File: src/rtl/systolic_acc_drain.sv
`timescale 1ns/1ps
// -----------------------------------------------------------------------------
// systolic_acc_drain
//
// Result-side reader for the general_mac_pe systolic array. After a compute
// pass it takes over the broadcast accumulator mux select. It shifts the
// accumulated partial sums down the columns one row per accepted beat,
// captures the bottom-row acc_south values as one vector per row, and
// streams them out on a valid/ready interface, bottom row first. Once every
// row has been captured it clears all PE accumulators for one cycle. It then
// waits for the final beat to be accepted before reporting done.
//
// Ports
//   clk_i          clock
//   rst_ni         synchronous active-low reset
//   start_i        single-cycle drain request, honoured only in IDLE
//   col_acc_i      acc_south of each bottom-row PE, column 0 in the LSBs
//   acc_mux_sel_o  broadcast PE select: 00 hold/MAC, 01 shift from north,
//                  11 clear
//   res_data_o     captured row vector (same packing as col_acc_i)
//   res_row_o      array row index of res_data_o
//   res_valid_o    result vector valid
//   res_ready_i    downstream accept
//   res_last_o     high with the row-0 vector (final beat)
//   busy_o         high from the cycle after an accepted start until done
//   done_o         one-cycle pulse once drain and clear are complete and the
//                  last beat has been accepted
// -----------------------------------------------------------------------------
module systolic_acc_drain #(
   parameter  int NumRows      = 4,
   parameter  int NumCols      = 4,
   parameter  int OutDataWidth = 32,
   localparam int RowW         = (NumRows > 1) ? $clog2(NumRows) : 1,
   localparam int VecW         = NumCols * OutDataWidth
) (
   input  logic                   clk_i,
   input  logic                   rst_ni,
   input  logic                   start_i,
   input  logic signed [VecW-1:0] col_acc_i,
   output logic [1:0]             acc_mux_sel_o,
   output logic signed [VecW-1:0] res_data_o,
   output logic [RowW-1:0]        res_row_o,
   output logic                   res_valid_o,
   input  logic                   res_ready_i,
   output logic                   res_last_o,
   output logic                   busy_o,
   output logic                   done_o
);

   localparam logic [1:0]      SelHold  = 2'b00;
   localparam logic [1:0]      SelShift = 2'b01;
   localparam logic [1:0]      SelClear = 2'b11;
   localparam logic [RowW-1:0] LastCnt  = RowW'(NumRows - 1);

   typedef enum logic [1:0] {
      ST_IDLE,
      ST_DRAIN,
      ST_CLEAR,
      ST_FLUSH
   } state_t;

   state_t          state;
   logic [RowW-1:0] cnt;
   logic            can_load;
   logic            capture;

   // The output register can take a new row when it is empty or being
   // emptied this cycle. A capture and an array shift always happen together.
   // As a result, the bottom row seen next cycle is always the next unread row.
   assign can_load = !res_valid_o || res_ready_i;
   assign capture  = (state == ST_DRAIN) && can_load;

   // The select is combinational on res_ready_i. The PE shifts at the same
   // edge that captures col_acc_i, so a stalled cycle must hold the array.
   always_comb begin
      acc_mux_sel_o = SelHold;
      case (state)
         ST_DRAIN: if (can_load) acc_mux_sel_o = SelShift;
         ST_CLEAR: acc_mux_sel_o = SelClear;
         default:  acc_mux_sel_o = SelHold;
      endcase
   end

   always_ff @(posedge clk_i) begin
      if (!rst_ni) begin
         state       <= ST_IDLE;
         cnt         <= '0;
         res_data_o  <= '0;
         res_row_o   <= '0;
         res_valid_o <= 1'b0;
         res_last_o  <= 1'b0;
         busy_o      <= 1'b0;
         done_o      <= 1'b0;
      end else begin
         done_o <= 1'b0;

         // Accepted beat empties the register; a capture below overrides this.
         if (res_valid_o && res_ready_i) res_valid_o <= 1'b0;

         if (capture) begin
            res_data_o  <= col_acc_i;
            res_row_o   <= LastCnt - cnt;
            res_valid_o <= 1'b1;
            res_last_o  <= (cnt == LastCnt);
            cnt         <= cnt + 1'b1;
         end

         case (state)
            ST_IDLE: begin
               // done_o high means the previous pass is still retiring.
               if (start_i && !done_o) begin
                  state  <= ST_DRAIN;
                  cnt    <= '0;
                  busy_o <= 1'b1;
               end
            end
            ST_DRAIN: begin
               if (capture && (cnt == LastCnt)) state <= ST_CLEAR;
            end
            ST_CLEAR: begin
               state <= ST_FLUSH;
            end
            ST_FLUSH: begin
               if (!res_valid_o || res_ready_i) begin
                  done_o <= 1'b1;
                  busy_o <= 1'b0;
                  state  <= ST_IDLE;
               end
            end
            default: state <= ST_IDLE;
         endcase
      end
   end

endmodule

File: config.mk
export PLATFORM = ihp-sg13g2
export DESIGN_NAME = systolic_acc_drain
export DESIGN_NICKNAME = d
export VERILOG_FILES = /design/src/rtl/systolic_acc_drain.sv
export SDC_FILE = /design/constraint.sdc
export NUM_CORES = 1
export LEC_CHECK = 0
export BUFFER_PORTS_ARGS = -buffer_cell sg13g2_buf_2
export CAP_MARGIN = 20
export CORE_MARGIN = 20
export CORE_UTILIZATION = 50
export CTS_CLUSTER_SIZE = 5
export DETAILED_ROUTE_END_ITERATION = 16
export GPL_TIMING_DRIVEN = 1
export MAX_ROUTING_LAYER = Metal4
export PLACE_DENSITY_LB_ADDON = 0.1
export SLEW_MARGIN = 10
export SYNTH_ARGS = -nofsm -noshare
export SYNTH_HDL_FRONTEND = slang
export SYNTH_SLANG_ARGS = --single-unit
File: constraint.sdc
create_clock -name clk_i -period 1.8 [get_ports clk_i]
set_clock_uncertainty 0.2 [all_clocks]
set_input_delay 0.18 -clock clk_i [delete_from_list [all_inputs] [get_ports clk_i]]
set_output_delay 0.18 -clock clk_i [all_outputs]
set_load 0.005 [all_outputs]
==> summary.txt <==
Logic synthesis
  – Cells after Synth: between 600 and 700
  – Post-synthesis register bit count: about 140
  – Avg Synthesized Cell Area: approximately 18 µm²
  – Cell taking the most area after synthesis: dfrbpq_1
  – Synth Warn #: 1
  – Share of the synthesized area in the top cell type: roughly 57%
  – Seq/Total Area, Yosys: 57.3%
  – Post-synth cell types: 25
  – Synth cell count leaders: dfrbpq_1, a21oi_1, o21ai_1
  – Most common cell in the netlist: dfrbpq_1
  – Largest cells by area after synthesis: dfrbpq_1, a21oi_1, o21ai_1
  – Most used DFF post-synth: dfrbpq_1
  – Synthesized area: 0.0118 mm²

STA
  – Max-fanout violation count: 1
  – Slew of the pin with the lowest slew margin: 234 ps
  – Fmax: 601 MHz
  – Post-route minimum period: 1660 ps
  – Hold slack: 76.5 ps
  – RSZ-0062 raised after global routing: false
  – Total negative slack: 0 ps
  – Final Hold Viols: 0
  – Max-slew violations: 0
  – Final setup fails: 0
  – Fin crit share: 92.4%
  – Slew headroom: 90.7%

Detailed routing
  – DRC viols: 0
  – Metal2 WL: 19200 µm
  – DRT Wirelength: 35400 µm
  – Vias per cell: ~5.5
  – Metal3 wire len: 14800 µm
  – Metal4 Routed Length: 1440 µm
  – Vias: 7100
  – Starting DRT DRC Count: 518
  – Final ANT Viol Nets: 0
  – Routed wire length per instance: 27.7 µm
  – Drt pass-1 iters: 5

Global routing
  – First-pass GRT wire length: 53000 µm
  – Initial antenna violation count: 0
  – Vias in the first global route: 7304
  – Metal4 Resource Use GR: 0.504%
  – Overall routing resource usage: 17.4%
  – Metal3 Track Usage GR: a little under a fifth
  – GR Util Metal2: 33.2%
  – Largest net degree at the start of global routing: 17
  – Peak-usage layer in the global routing report: Metal2
  – Global route total overflow: 0

Worst setup path
  – CP Capture Type: flip-flop
  – Critical Path AT: 1710 ps
  – Crit start category: flip-flop
  – WS Path Type: reg -> reg
  – Worst r2r src: state[1]
  – Reg-to-reg endpoint: res_data_o[52]
  – Reg2Reg Setup Slack: 140 ps
  – Worst Path Max Fanout: 8
  – Cell depth of the worst flop-to-flop path: 6
  – Worst EP required: around 1800 ps

Clock tree
  – Worst-path clk slew: 20 ps
  – H-tree levels: 5
  – Clk Tree Root Cell: buf_8
  – Clock Latency Late Sink: about 360 ps
  – Sink Count: 138
  – CTS tree: done
  – Post-CTS Setup Inserts: 0
  – Worst-case clock buffer depth: 3
  – TritonCTS buffer count: 49

Die
  – Die width: 194 µm
  – Core area: 0.0226 mm²
  – Die H: 194 µm
  – Tap cells: 0
  – Initial Utilization: 52.3%
  – Die area: 0.0375 mm²
  – Rows: 39
  – IO Pins: 268

Pwr
  – Static Leak: 421 nW
  – Power, Total: about 0.0090 W
  – Pwr Density: 481 mW/mm²
  – VDD IR max: 6.37 mV

Final layout
  – Area delta synth->final: 59.0%
  – Final net count: between 1000 and 1500
  – Final core occ: 83.1%
  – Share of layout cells above drive strength 1: 25.9%
  – N_diodes: 0

Placement
  – DP HPWL: 24300 µm
  – Placer Congestion: roughly 0.74
  – I/O Buffers: 267

Hold path
  – Hold-critical path endpoint: cnt[0]
  – Startpoint of the worst hold path: res_ready_i
  – Hold WC Path Type: in -> reg
  – Min-Delay Path Depth: 5

Status
  – Failing checks: fanout limit
  – Run status: complete, but fails checks

Job
  – Maxcap violations: 0
[cell type report]
class	instances	area [µm²]
multi-input cells	422	3870
clock inverters	10	54.4
repair buffers	520	5560
fillers	806	3810
flip-flops and latches	138	6760
inverters	3	16.3
tie cells	138	1000
clock buffers	49	1500
[per-layer routing]
layer	share of wire (%)	vias to the layer above
Metal4	4.1	0
Metal2	54	3288
Metal1	-	3564
Metal5	0	-
Metal3	42	248
[cells by family after synthesis]
family / count (synthesis) / synth area share (%)
AO/OA/AOI/OAI: 272 / 21.0
buffers and inverters: 78 / 9.97
flip-flops: 138 / 57.3
multiplexers: 1 / 0.154
other: 1 / 0.0615
AND/OR/NAND/NOR: 149 / 11.6
[critical path: stages, from the launching register on]
cell           delay [ps]
dfrbpq_1              210
nand2b_2              200
buf_1                 150
buf_1                 170
o21ai_1               140
a21oi_1                80
dlygate4sd3_1         380
[per-stage QoR]
stage               instance area (µm²)  cells  setup slack (ps)
global placement                  15000   1089               362
floorplan                         12800    776               762
CTS                               18800   1280              56.8
detailed placement                15000   1089               377
finish                            18800   1280               136
global route                      18800   1280              31.5
[worst max-delay path by stage]
stage | slack (ps) | depth (start not counted) | from | endpoint
2_1_floorplan | 760 | 5 | state[0] | acc_mux_sel_o[0]
3_3_place_gp | 360 | 5 | state[1] | res_data_o[115]
3_5_place_dp | 380 | 5 | state[1] | res_data_o[7]
4_1_cts | 60 | 6 | state[1] | res_data_o[52]
5_1_grt | 30 | 6 | state[1] | res_data_o[52]
6_report | 140 | 6 | state[1] | res_data_o[52]
[registers in the layout, indices dropped and copies added (netlist names)]
name / count
busy_o: 1
done_o: 1
res_row_o: 2
res_valid_o: 1
state: 2
cnt: 2
res_data_o: 128
res_last_o: 1
[power breakdown]
group / internal, W / switching [W]
clock network: 0.00265 / 0.00111
logic: 0.000435 / 0.000408
registers: 0.00436 / 0.0000619
total: 0.00745 / 0.00158
[timing repair]
item                                   in CTS  in global routing
hold buffers                              132                  0
resized for setup                           0                  1
endpoints found under the hold margin     135                  0
setup endpoints to repair                   0                  1
[cells in the final DEF (no fill, tap or decap), types with 4 or more instances in the layout]
cell type / count
o21ai_1: 133
buf_16: 16
buf_2: 273
dlygate4sd3_1: 132
dfrbpq_1: 138
a21oi_1: 137
buf_1: 108
nor3_1: 4
nand3_1: 128
inv_1: 13
buf_8: 38
tiehi: 138
(Power assumes the default switching activity.)
